--- src/rtl/lif_neuron_step.sv ---
// rtl/lif_neuron_step.sv - sequential leaky integrate-and-fire neuron core with refractory period and spike counter
// Membrane leak by 1 - 2^-shift, saturating integration, threshold fire with reset by subtraction.
module lif_neuron_step #(
    parameter  int N_STAGE = 6,
    parameter  int REF_W   = 4,
    parameter  int CNT_W   = 8,
    localparam int W       = N_STAGE + 2
) (
    input  logic                   clk_i,
    input  logic                   rst_n_i,
    input  logic                   ena_i,
    input  logic                   cfg_we_i,
    input  logic [2:0]             cfg_shift_i,
    input  logic [N_STAGE:0]       cfg_threshold_i,
    input  logic [REF_W-1:0]       cfg_refrac_i,
    input  logic                   step_i,
    input  logic signed [W-1:0]    in_current_i,
    output logic                   spike_o,
    output logic signed [W-1:0]    u_out_o,
    output logic                   refractory_o,
    output logic [CNT_W-1:0]       spike_count_o
);

    typedef enum logic {
        ACTIVE     = 1'b0,
        REFRACTORY = 1'b1
    } state_e;

    logic [2:0]          shift_q;
    logic [N_STAGE:0]    thr_q;
    logic [REF_W-1:0]    ref_len_q;

    logic signed [W-1:0] u_q, u_d;
    logic [REF_W-1:0]    cnt_q, cnt_d;
    logic [CNT_W-1:0]    count_q, count_d;
    logic                spike_q, spike_d;
    logic                refr_q, refr_d;

    state_e              state;
    logic                do_step;
    logic signed [W-1:0] leak_g;
    logic signed [W-1:0] leak_b;
    logic [W:0]          sum;
    logic signed [W-1:0] sum_sat;
    logic signed [W-1:0] s_val;
    logic signed [W-1:0] thr_s;
    logic                fire;

    assign state   = (cnt_q != '0) ? REFRACTORY : ACTIVE;
    assign do_step = ena_i & step_i;
    assign thr_s   = $signed({1'b0, thr_q});

    always_comb begin
        leak_g  = u_q >>> shift_q;
        leak_b  = (shift_q == 3'd0) ? u_q : (u_q - leak_g);

        // Sum in W+1 bits; disagreeing top two bits mean the W-bit result overflowed.
        sum     = {leak_b[W-1], leak_b} + {in_current_i[W-1], in_current_i};
        sum_sat = sum[W-1:0];
        if (!sum[W] && sum[W-1]) begin
            sum_sat = {1'b0, {(W-1){1'b1}}};
        end else if (sum[W] && !sum[W-1]) begin
            sum_sat = {1'b1, {(W-1){1'b0}}};
        end

        s_val = (state == ACTIVE) ? sum_sat : leak_b;
        fire  = (state == ACTIVE) && (thr_q != '0) && (s_val >= thr_s);
    end

    always_comb begin
        u_d     = u_q;
        cnt_d   = cnt_q;
        count_d = count_q;
        spike_d = 1'b0;
        if (do_step) begin
            u_d     = fire ? (s_val - thr_s) : s_val;
            spike_d = fire;
            if (state == REFRACTORY) begin
                cnt_d = cnt_q - 1'b1;
            end else if (fire) begin
                cnt_d = ref_len_q;
            end
            if (fire && !(&count_q)) begin
                count_d = count_q + 1'b1;
            end
        end
        refr_d = (cnt_d != '0);
    end

    always_ff @(posedge clk_i or negedge rst_n_i) begin
        if (!rst_n_i) begin
            u_q     <= '0;
            cnt_q   <= '0;
            count_q <= '0;
            spike_q <= 1'b0;
            refr_q  <= 1'b0;
        end else if (ena_i) begin
            u_q     <= u_d;
            cnt_q   <= cnt_d;
            count_q <= count_d;
            spike_q <= spike_d;
            refr_q  <= refr_d;
        end else begin
            spike_q <= 1'b0;
        end
    end

    // A coinciding step samples the old values, so new config takes effect on the following step.
    always_ff @(posedge clk_i or negedge rst_n_i) begin
        if (!rst_n_i) begin
            shift_q   <= '0;
            thr_q     <= '0;
            ref_len_q <= '0;
        end else if (ena_i && cfg_we_i) begin
            shift_q   <= cfg_shift_i;
            thr_q     <= cfg_threshold_i;
            ref_len_q <= cfg_refrac_i;
        end
    end

    assign spike_o       = spike_q;
    assign u_out_o       = u_q;
    assign refractory_o  = refr_q;
    assign spike_count_o = count_q;

endmodule

--- config.mk ---
export PLATFORM = asap7
export DESIGN_NAME = lif_neuron_step
export DESIGN_NICKNAME = d
export VERILOG_FILES = /design/src/rtl/lif_neuron_step.sv
export SDC_FILE = /design/constraint.sdc
export NUM_CORES = 1
export LEC_CHECK = 0
export BUFFER_PORTS_ARGS = -buffer_cell BUFx2_ASAP7_75t_R
export CAP_MARGIN = 0
export CORE_ASPECT_RATIO = 1.75
export CORE_MARGIN = 1
export CORE_UTILIZATION = 54
export CORNER = TC
export CTS_CLUSTER_DIAMETER = 10
export CTS_CLUSTER_SIZE = 30
export DETAILED_ROUTE_END_ITERATION = 10
export PLACE_DENSITY = 0.82
export SYNTH_ARGS = -nofsm -noshare
export SYNTH_HDL_FRONTEND = slang
export SYNTH_SLANG_ARGS = --single-unit
--- constraint.sdc ---
# times in ps, capacitances in fF
create_clock -name clk_i -period 875 [get_ports clk_i]
set_input_delay 87.5 -clock clk_i [delete_from_list [all_inputs] [get_ports clk_i]]
set_output_delay 87.5 -clock clk_i [all_outputs]
set_load 0.5 [all_outputs]
==> impl_metrics.yaml, run 1 <==
clock_tree:
  register_clock_pin_slew_on_the_reported_worst_setup_and_hold_paths_ps: 24
  ctsRootBufferMaster: "BUFx4"
  cts_inserted_buffers: 5
  h-tree-depth: 2
  clk_path_buf_depth: 2
  cts_tree: "built"
  postCtsHoldBufs: 0
  numClockSinks: 36
  clk-insertion-delay-late_ps: 57
die:
  core_region_area_um2: 97.3
  die_width_um: 9.56
  initial_utilization: 0.556
  ios: 45
  die_area_um2: 146
  rows: 48
  dieHeight_um: 15.2
sta:
  worst_pin_slew_ps: 172
  finClkSkew_ps: 4.52
  rsz0062_at_grt: "true"
  worst_slack_ps: -30.7
  final.hold.worst_slack_ps: 48.0
  report.final.slew_viol_count: 0
  setup_violations: 17
  slew_headroom: 0.462
  final_hold_viol_count: 0
  minimum_clock_period_ps: 906
  timing.fmax_mhz: 1100
  fin_crit_sh: 1.04
critical_path:
  crit_slowest_cell: "DFFASRHQNx1"
  worst-setup-path-type: "register to register"
  dominant_cell_type_by_count_on_the_critical_path: "FAx1"
  critical_path_arrival_ps: 945
  cp.required_ps: 915
  timing.critical_path.fanout_max: 7
  critical_path_s_largest_stage_delay_ps: 74
  worstSetupEndpointType: "register"
  startpoint_type: "register"
synth:
  yosysMostFrequentCell: "INVx1"
  synthDominantAreaCellType: "DFFASRHQNx1"
  synth.distinct_cells: 47
  postSynth.topFlopCell: "DFFASRHQNx1"
  synth-simple-area-share: 0.243
  cell_count_after_synthesis: 417
  synth_top_area_share: 0.252
  postSynthRegisterBits: 36
  synth.cell_area_um2: 54.1
  synth_warnings: 1
  synth_sequential_area_ratio: 0.252
  synth_comb_area_leader: "compound AO/OA/AOI/OAI gates"
  synth.cells.most_frequent: "44 x INVx1, 41 x AO21x1, 36 x DFFASRHQNx1, 35 x NOR2x1"
  synth-async-reset-ratio: 1.00
  ys_top_cells_by_area: "DFFASRHQNx1 25%, AO21x1 6.6%, NOR2x1 5.7%"
  postSynthAreaPerCell_um2: 0.130
  yosys.area_share.adder: 0.0410
  synth_xor_area_frac: 0.0550
  synth_compound_area_frac: 0.318
grt:
  first_pass_grt_wire_length_mm: 1.89
  vias_in_the_first_global_route: 4167
  grt_max_degree: 37
  globalRoute.totalOverflow: 0
  overall_track_demand_over_capacity_in_global_routing: 0.102
placed_design:
  post-dp-hpwl_um: 965
  io_buffers: 44
  place_congestion: 0.578
  pre_cts_slack_ps: -54.9
  dpl_cell_area_um2: 65.2
route:
  routed-wl-m3_um: 699
  detail_route.vias_per_cell: 6.66
  drt_first_pass_iters: 4
  antenna_viol_nets_final: 0
  detail_route.wl_per_cell_um: 1.82
  drt_first_iter_violations: 80
  drc: 0
  routed_wl_m4_um: 80
  detailed_route_wl_mm: 1.18
  wire_length_on_m2_um: 351
  dr_total_vias: 4328
cells_and_area:
  finalInstanceArea_um2: 67.2
  flow.area_growth_from_synthesis_pct: 24.3
  post_route_cells_drive_above_1_share: 0.449
  n_antenna_cell: 0
  finalNetCount: 587
power:
  design_power_total_mw: 0.643
  p_int_mw: 0.358
  power_leakage_nw: 51.1
  power_frac_comb: 0.823
  power_density_mw_per_mm2: 9560
  power.switching_fraction: 0.444
  power.net_switching_mw: 0.285
  portion_of_total_power_attributed_to_the_clock_network: 0.059
  worst_ir_drop_vdd_mv: 2.59
  pwr-share-seq: 0.118
outcome:
  failed_checks: "negative setup slack"
  status: "finished with violations"
job:
  maxCapViolations: 0
hold_path:
  timing.hold.worst.class: "input pin to register"
[worst max-delay path, delay by kind of cell, from the launching register on]
kind            cells  cell delay, ps
flops               1              74
simple gates        7             191
compound gates     11             296
fa+ha+maj           5             172
xor+xnor            2              56
buf+inv             4              95
[final timing paths]
| kind | cells past startpoint | slack (ps) | start | end |
|---|---|---|---|---|
| max in group asynchronous | 1 | 782 | rst_n_i | spike_count_o[5] |
| setup reg to reg | 29 | -31 | shift_q[1] | u_out_o[4] |
| setup / recovery | 29 | -31 | shift_q[1] | u_out_o[4] |
| hold reg to reg | 1 | 63 | spike_count_o[3] | spike_count_o[3] |
| min in group asynchronous | 1 | 52 | rst_n_i | thr_q[3] |
| hold / removal | 2 | 48 | cfg_shift_i[0] | shift_q[0] |
[power by group through the flow]
stage	logic [mW]	registers (mW)	clock network (mW)
2_1_floorplan	0.397	0.0743	0
3_3_place_gp	0.503	0.0768	0
3_5_place_dp	0.509	0.0772	0
4_1_cts	0.519	0.0759	0.0386
5_1_grt	0.547	0.0768	0.0398
6_report	0.529	0.0757	0.0382
[placed cells by master (no fill, tap or decap), types with 17 or more instances in the layout]
cell / netlist / routed
AND2x2: 19 / 19
TIEHIx1: 1 / 36
BUFx2: 12 / 44
NAND2x1: 23 / 21
BUFx3: 6 / 73
OA211x2: 23 / 23
DFFASRHQNx1: 36 / 36
AND3x1: 17 / 17
INVx1: 44 / 44
AO21x1: 41 / 40
NOR2x1: 35 / 34
[cell type report]
class | instances | area (µm²)
clock inverter | 1 | 0.102
timing repair buffer | 121 | 10.2
clock buffer | 7 | 0.919
tap | 96 | 2.80
sequential | 36 | 13.6
multi-input combinational | 306 | 35.9
inverter | 47 | 2.14
fill | 494 | 30.0
tie | 36 | 1.57
[state kept, by name, summed over array words and instances, names as in the netlist]
signal / flops
thr_q: 7
refractory_o: 1
cnt_q: 4
spike_o: 1
u_out_o: 8
ref_len_q: 4
shift_q: 3
spike_count_o: 8
[layer usage]
layer  up-vias  global-route usage  part of all wire
M7           -                   0                 0
M6           0                   0                 0
M5           0              0.0387             0.044
M4          33              0.0161             0.068
M3         233               0.246              0.59
M2        2387               0.186              0.30
M1        1675                   -                 -
[per-stage QoR]
| stage | cells | util | setup TNS, ps |
|---|---|---|---|
| after floorplan | 452 | - | -1666 |
| after global placement | 632 | 0.670 | -445 |
| after detailed placement | 632 | 0.670 | -829 |
| after CTS | 647 | 0.687 | -660 |
| after global routing | 650 | 0.691 | -972 |
| final | 650 | 0.691 | -383 |
[cell families (layout without fill, tap and decap cells)]
group                      after synthesis  in the layout
AOI/OAI and AO/OA                      136            136
xor gates and xnor gates                18             18
adders and majority gates               13             13
buffers and inverters                   74            176
DFF                                     36             36
other                                    1             36
and+or+nand+nor                        139            139
[what timing repair did]
action	in CTS	in global routing
pin swaps	13	31
endpoints found under the setup margin	20	21
setup buffers	7	4
gates resized for setup	1	2
(Power assumes the default switching activity.)
==> inputs of run 2 (changes only) <==
- ABC_AREA: default -> 1
==> run 2 against run 1 <==
Effect of this change:
- critical path depth rose by 1
- largest power group unchanged
- core utilization down 5.5 points
- via count decreased by 12%
- wire length is 16% lower
- final cell count shrank 2.9%
- critical path type unchanged
- global-route usage decreased by 1.5 points
- the flow now finishes without violations
- sequential share of layout area increased by 1.8 points
- register-to-register slack improved by 67 ps
- setup slack improved by 67 ps
==> impl_metrics.yaml, run 2 <==
critical_path:
  worstSetupEndpointType: "register"
  crit_slowest_cell: "DFFASRHQNx1"
  critical_path_s_largest_stage_delay_ps: 62
  timing.critical_path.fanout_max: 16
  critical_path_arrival_ps: 874
  startpoint_type: "register"
  cp.required_ps: 911
  worst-setup-path-type: "register to register"
  reg2reg_setup_slack_ps: 37
synth:
  postSynthRegisterBits: 36
  synth_sequential_area_ratio: 0.252
  ys_top_cells_by_area: "DFFASRHQNx1 25%, OAI21x1 11%, NOR2x1 8.7%"
  synth.cell_area_um2: 54.2
  cell_count_after_synthesis: 451
  synthDominantAreaCellType: "DFFASRHQNx1"
  synth-async-reset-ratio: 1.00
  postSynth.topFlopCell: "DFFASRHQNx1"
  synth.distinct_cells: 37
  synth_warnings: 1
  synth.cells.most_frequent: "73 x INVx1, 54 x NOR2x1, 50 x OAI21x1, 44 x NAND2x1, 36 x DFFASRHQNx1"
  postSynthAreaPerCell_um2: 0.120
  synth_top_area_share: 0.252
  yosysMostFrequentCell: "INVx1"
clock_tree:
  cts_inserted_buffers: 5
  postCtsHoldBufs: 0
  ctsRootBufferMaster: "BUFx4"
  cts_tree: "built"
  h-tree-depth: 2
  register_clock_pin_slew_on_the_reported_worst_setup_and_hold_paths_ps: 22
  numClockSinks: 36
  clk-insertion-delay-late_ps: 55
  clk_path_buf_depth: 2
job:
  maxCapViolations: 0
hold_path:
  timing.hold.worst.class: "input pin to register"
die:
  ios: 45
  die_area_um2: 146
  dieHeight_um: 15.2
  initial_utilization: 0.557
  rows: 48
  core_region_area_um2: 97.3
  die_width_um: 9.57
power:
  portion_of_total_power_attributed_to_the_clock_network: 0.056
  p_int_mw: 0.270
  pwr-share-seq: 0.118
  power.net_switching_mw: 0.305
  worst_ir_drop_vdd_mv: 2.34
  power_leakage_nw: 41.8
  power_frac_comb: 0.826
  power_density_mw_per_mm2: 9300
  design_power_total_mw: 0.575
  power.switching_fraction: 0.531
cells_and_area:
  multiInputGateArea_um2: 34.7
  commonest_cells_after_routing_fill_and_taps_aside: "73 x INVx1, 54 x NOR2x1, 50 x OAI21x1"
  final_core_utilization: 0.636
  most_frequent_standard_cell_in_the_layout_excluding_fill_and_tap_cells: "INVx1"
  n_antenna_cell: 0
  finalInstanceArea_um2: 61.8
  finalNetCount: 568
  flow.area_growth_from_synthesis_pct: 14.2
  layout.filler_cells: 535
  register_area_um2: 13.6
  post_route_cells_drive_above_1_share: 0.264
grt:
  overall_track_demand_over_capacity_in_global_routing: 0.0872
  globalRoute.totalOverflow: 0
  first_pass_grt_wire_length_mm: 1.63
  grt_max_degree: 37
  vias_in_the_first_global_route: 3748
sta:
  timing.fmax_mhz: 1190
  report.final.slew_viol_count: 0
  rsz0062_at_grt: "false"
  worst_slack_ps: 36.6
  slew_headroom: 0.501
  fin_crit_sh: 0.958
  final_hold_viol_count: 0
  finClkSkew_ps: 3.46
  setup_violations: 0
  minimum_clock_period_ps: 838
  worst_pin_slew_ps: 160
  final.setup.tns_ps: 0
route:
  detail_route.vias_per_cell: 6.02
  antenna_viol_nets_final: 0
  drt_first_iter_violations: 71
  detail_route.wl_per_cell_um: 1.57
  routed_wl_m4_um: 56
  dr_total_vias: 3796
  wire_length_on_m2_um: 286
  drc: 0
  routed-wl-m3_um: 605
  highest_layer: "M5"
  drt_first_pass_iters: 3
  detailed_route_wl_um: 989
placed_design:
  dpl_cell_area_um2: 60.8
  place_congestion: 0.589
  post-dp-hpwl_um: 866
  pre_cts_slack_ps: 3.07
  io_buffers: 44
outcome:
  status: "finished clean"
run 2: cell types whose count changed in the layout (fill, tap and decap cells not counted), sizes merged, moves of 9 or more:
cell / before / now
AND4: 11 / 0
AOI21: 6 / 30
AOI211: 11 / 0
BUF: 128 / 65
INV: 48 / 82
NAND2: 23 / 55
NOR2: 36 / 57
OA21: 16 / 7
OA211: 23 / 1
OAI21: 5 / 50
XNOR2: 16 / 4
XOR2: 2 / 16
run 2: metrics by stage:
step / hold slack (ps) / instances
after floorplan: 58.7 / 486
after global placement: 60.7 / 621
after detailed placement: 62.4 / 621
after CTS: 49.8 / 629
after global routing: 48.6 / 631
final: 50.7 / 631
run 2: cell type report:
class | instances | area share
Multi-Input combinational cell | 316 | 0.561
Sequential cell | 36 | 0.221
Timing Repair Buffer | 58 | 0.0726
Inverter | 81 | 0.0615
Tap cell | 96 | 0.0453
Tie cell | 36 | 0.0255
Clock buffer | 7 | 0.0127
Clock inverter | 1 | 0.00118
run 2: worst paths after layout:
kind                            depth (start not counted)            to               start
worst max register to register                         30    u_out_o[5]          shift_q[0]
max in group asynchronous                               1    u_out_o[7]             rst_n_i
min in group asynchronous                               1  ref_len_q[3]             rst_n_i
worst min register to register                          1      cnt_q[2]        ref_len_q[2]
worst min-delay path                                    2      thr_q[6]  cfg_threshold_i[6]
worst max-delay path                                   30    u_out_o[5]          shift_q[0]
run 2: critical path: cells and delay by family (launching register included):
family                   cells  cell delay [ps]
flip-flops                   1               62
XOR/XNOR                     1               38
AND/OR/NAND/NOR              7              139
AO/OA/AOI/OAI               12              293
buffers and inverters        7              165
adder cells (fa/ha/maj)      3              114
run 2: per-layer routing:
metal,track usage,up-vias
M1,-,1538
M2,0.148,2077
M3,0.218,144
M4,0.0164,37
M5,0.0315,0
M6,0,0
M7,0,-
run 2: what timing repair did:
| item | in CTS | in global routing |
|---|---|---|
| endpoints found under the setup margin | 0 | 15 |
| setup buffers | 0 | 2 |
| resized for setup | 0 | 1 |
| hold endpoints to repair | 0 | 0 |
run 2: power groups by stage:
stage / logic, mW / registers [mW] / clock network [mW]
2_1_floorplan: 0.422 / 0.0681 / 0
3_3_place_gp: 0.467 / 0.0690 / 0
3_5_place_dp: 0.472 / 0.0692 / 0
4_1_cts: 0.473 / 0.0681 / 0.0328
5_1_grt: 0.496 / 0.0691 / 0.0343
6_report: 0.475 / 0.0681 / 0.0323
run 2: kinds of logic (layout without fill, tap and decap cells):
family,after synthesis,count (layout),share of synthesized area
xor+xnor,20,20,0.0592
compound gates,131,131,0.266
simple gates,153,153,0.276
fa+ha+maj,12,12,0.0385
other cells,1,36,0.000807
flops,36,36,0.252
buf+inv,98,147,0.108
==> inputs of run 3 (changes only) <==
- PLACE_DENSITY: 0.82 -> 0.9
==> run 3 against run 2 <==
Effect of this change:
- maximum frequency down 0.20%
- hold slack got worse by 2.6 ps
- wire length grew 1.8%
- first-iteration DRC count shrank 39%
- sequential cell count stayed put
- sequential share of layout area decreased by 0.15 points
- critical path depth shrank 3
- core utilization increased by 0.45 points
- non-clock buffer count up 3
- global-route usage is 0.30 points higher
==> impl_metrics.yaml, run 3 (synthesized netlist as in run 2, its figures left out) <==
critical_path:
  worst-setup-path-type: "register to register"
  reg2reg_setup_slack_ps: 35
  r2r.worst_path.cells: 27
  startpoint_type: "register"
  endpoint: "spike_count_o[0]"
  timing.critical_path.fanout_max: 15
  capturing_point_of_the_worst_reg2reg_path: "spike_count_o[0]"
  critical_path_arrival_ps: 882
  crit_path_start: "shift_q[0]"
  worstSetupEndpointType: "register"
  cp.required_ps: 917
  r2r-start: "shift_q[0]"
placed_design:
  place_congestion: 0.596
  dpl_cell_area_um2: 60.9
  post-dp-hpwl_um: 864
  io_buffers: 44
  pre_cts_slack_ps: 0.984
  placed_cells_incl_taps: 622
grt:
  globalRoute.totalOverflow: 0
  vias_in_the_first_global_route: 3903
  overall_track_demand_over_capacity_in_global_routing: 0.0902
  grt_max_degree: 37
  first_pass_grt_wire_length_mm: 1.68
cells_and_area:
  finalNetCount: 571
  layout.filler_cells: 489
  finalInstanceArea_um2: 62.3
  most_frequent_standard_cell_in_the_layout_excluding_fill_and_tap_cells: "INVx1"
  multiInputGateArea_um2: 34.7
  register_area_um2: 13.6
  flow.area_growth_from_synthesis_pct: 15.0
  layout.cells.non_filler: 634
  n_antenna_cell: 0
  commonest_cells_after_routing_fill_and_taps_aside: "72 x INVx1, 54 x NOR2x1, 50 x OAI21x1"
  post_route_cells_drive_above_1_share: 0.270
sta:
  worst_pin_slew_ps: 162
  timing.fmax_mhz: 1190
  minimum_clock_period_ps: 840
  worst_slack_ps: 34.9
  finClkSkew_ps: 4.64
  report.final.slew_viol_count: 0
  fin_crit_sh: 0.960
  final.hold.worst_slack_ps: 48.0
  setup_violations: 0
  final_hold_viol_count: 0
  slew_headroom: 0.492
route:
  detail_route.vias_per_cell: 6.13
  drt_first_pass_iters: 3
  wire_length_on_m2_um: 294
  antenna_viol_nets_final: 0
  detail_route.wl_per_cell_um: 1.59
  routed_wl_m4_um: 68
  drc: 0
  dr_total_vias: 3888
  detailed_route_wl_mm: 1.01
  routed-wl-m3_um: 587
  drt_first_iter_violations: 43
die:
  die_width_um: 9.57
  initial_utilization: 0.557
  core_region_area_um2: 97.3
  rows: 48
  dieHeight_um: 15.2
  ios: 45
  die_area_um2: 146
power:
  power_density_mw_per_mm2: 9350
  design_power_total_mw: 0.583
  power_leakage_nw: 42.6
  worst_ir_drop_vdd_mv: 2.53
clock_tree:
  cts_inserted_buffers: 5
  register_clock_pin_slew_on_the_reported_worst_setup_and_hold_paths_ps: 24
  postCtsHoldBufs: 0
  h-tree-depth: 2
  clk_path_buf_depth: 2
  ctsRootBufferMaster: "BUFx4"
  clk-insertion-delay-late_ps: 57
  numClockSinks: 36
  cts_tree: "built"
hold_path:
  timing.hold.worst.class: "input pin to register"
job:
  maxCapViolations: 0
outcome:
  status: "finished clean"
## run 3: cell count changes in the layout (fill, tap and decap cells not counted)
cell,previous run,this run
INVx2,5,6
BUFx3,13,16
INVx3,2,1
INVx1,73,72
INVx5,1,2
BUFx10,1,2
BUFx2,45,44
## run 3: power by group
| group | internal [mW] | leakage [nW] | switching [mW] |
|---|---|---|---|
| clock | 0.0206 | 1.34 | 0.0173 |
| sequential | 0.0571 | 6.01 | 0.0111 |
| combinational | 0.197 | 35.2 | 0.279 |
| total | 0.275 | 42.6 | 0.308 |
## run 3: repair_timing
action / in CTS / in global routing
setup buffers: 0 / 4
gates resized for setup: 0 / 2
endpoints found under the setup margin: 0 / 15
## run 3: worst max-delay path, stage by stage (launching register included)
cell and delay [ps]:
DFFASRHQNx1 67, BUFx6f 34, NOR2x1 20, INVx1 13
AOI21x1 18, OR3x1 19, AND3x1 29, NAND2x1 19
FAx1 34, INVx1 19, FAx1 48, OA21x2 28
FAx1 46, MAJx2 37, OAI21x1 10, OAI21x1 14
OAI21x1 16, FAx1 53, AO21x2 46, OAI21x1 32
XOR2x2 39, NAND2x1 20, NOR2x1 16, NAND2x1 14
AOI21x1 32, NAND2x2 27, OR2x6 39, XOR2x2 27
## run 3: worst min path at each step
stage	start	end	slack, ps	cells past startpoint
after floorplan	u_out_o[1]	u_out_o[1]	59	1
after global routing	cfg_shift_i[2]	shift_q[2]	45	2
final	cfg_shift_i[1]	shift_q[1]	48	2
after global placement	ref_len_q[1]	cnt_q[1]	60	1
after CTS	cfg_shift_i[1]	shift_q[1]	47	2
after detailed placement	u_out_o[1]	u_out_o[1]	62	1
## run 3: cell type report
class                           instances  area share
Timing Repair Buffer                   61      0.0763
Clock buffer                            7      0.0147
Inverter                               81      0.0613
Sequential cell                        36       0.219
Clock inverter                          1     0.00164
Tap cell                               96      0.0449
Tie cell                               36      0.0253
Multi-Input combinational cell        316       0.557
## run 3: through the flow
| stage | utilization | TNS (ps) |
|---|---|---|
| 5_1_grt | 0.640 | -8.05 |
| 3_5_place_dp | 0.626 | 0 |
| 2_1_floorplan | - | 0 |
| 3_3_place_gp | 0.626 | 0 |
| 4_1_cts | 0.636 | 0 |
| 6_report | 0.640 | 0 |
## run 3: routing by layer
metal  GRT usage  share of wire  vias to the layer above
M5        0.0439          0.057                        0
M2         0.159           0.29                     2085
M7             0              0                        -
M1             -              -                     1544
M4        0.0167          0.068                       46
M6             0              0                        0
M3         0.213           0.58                      213
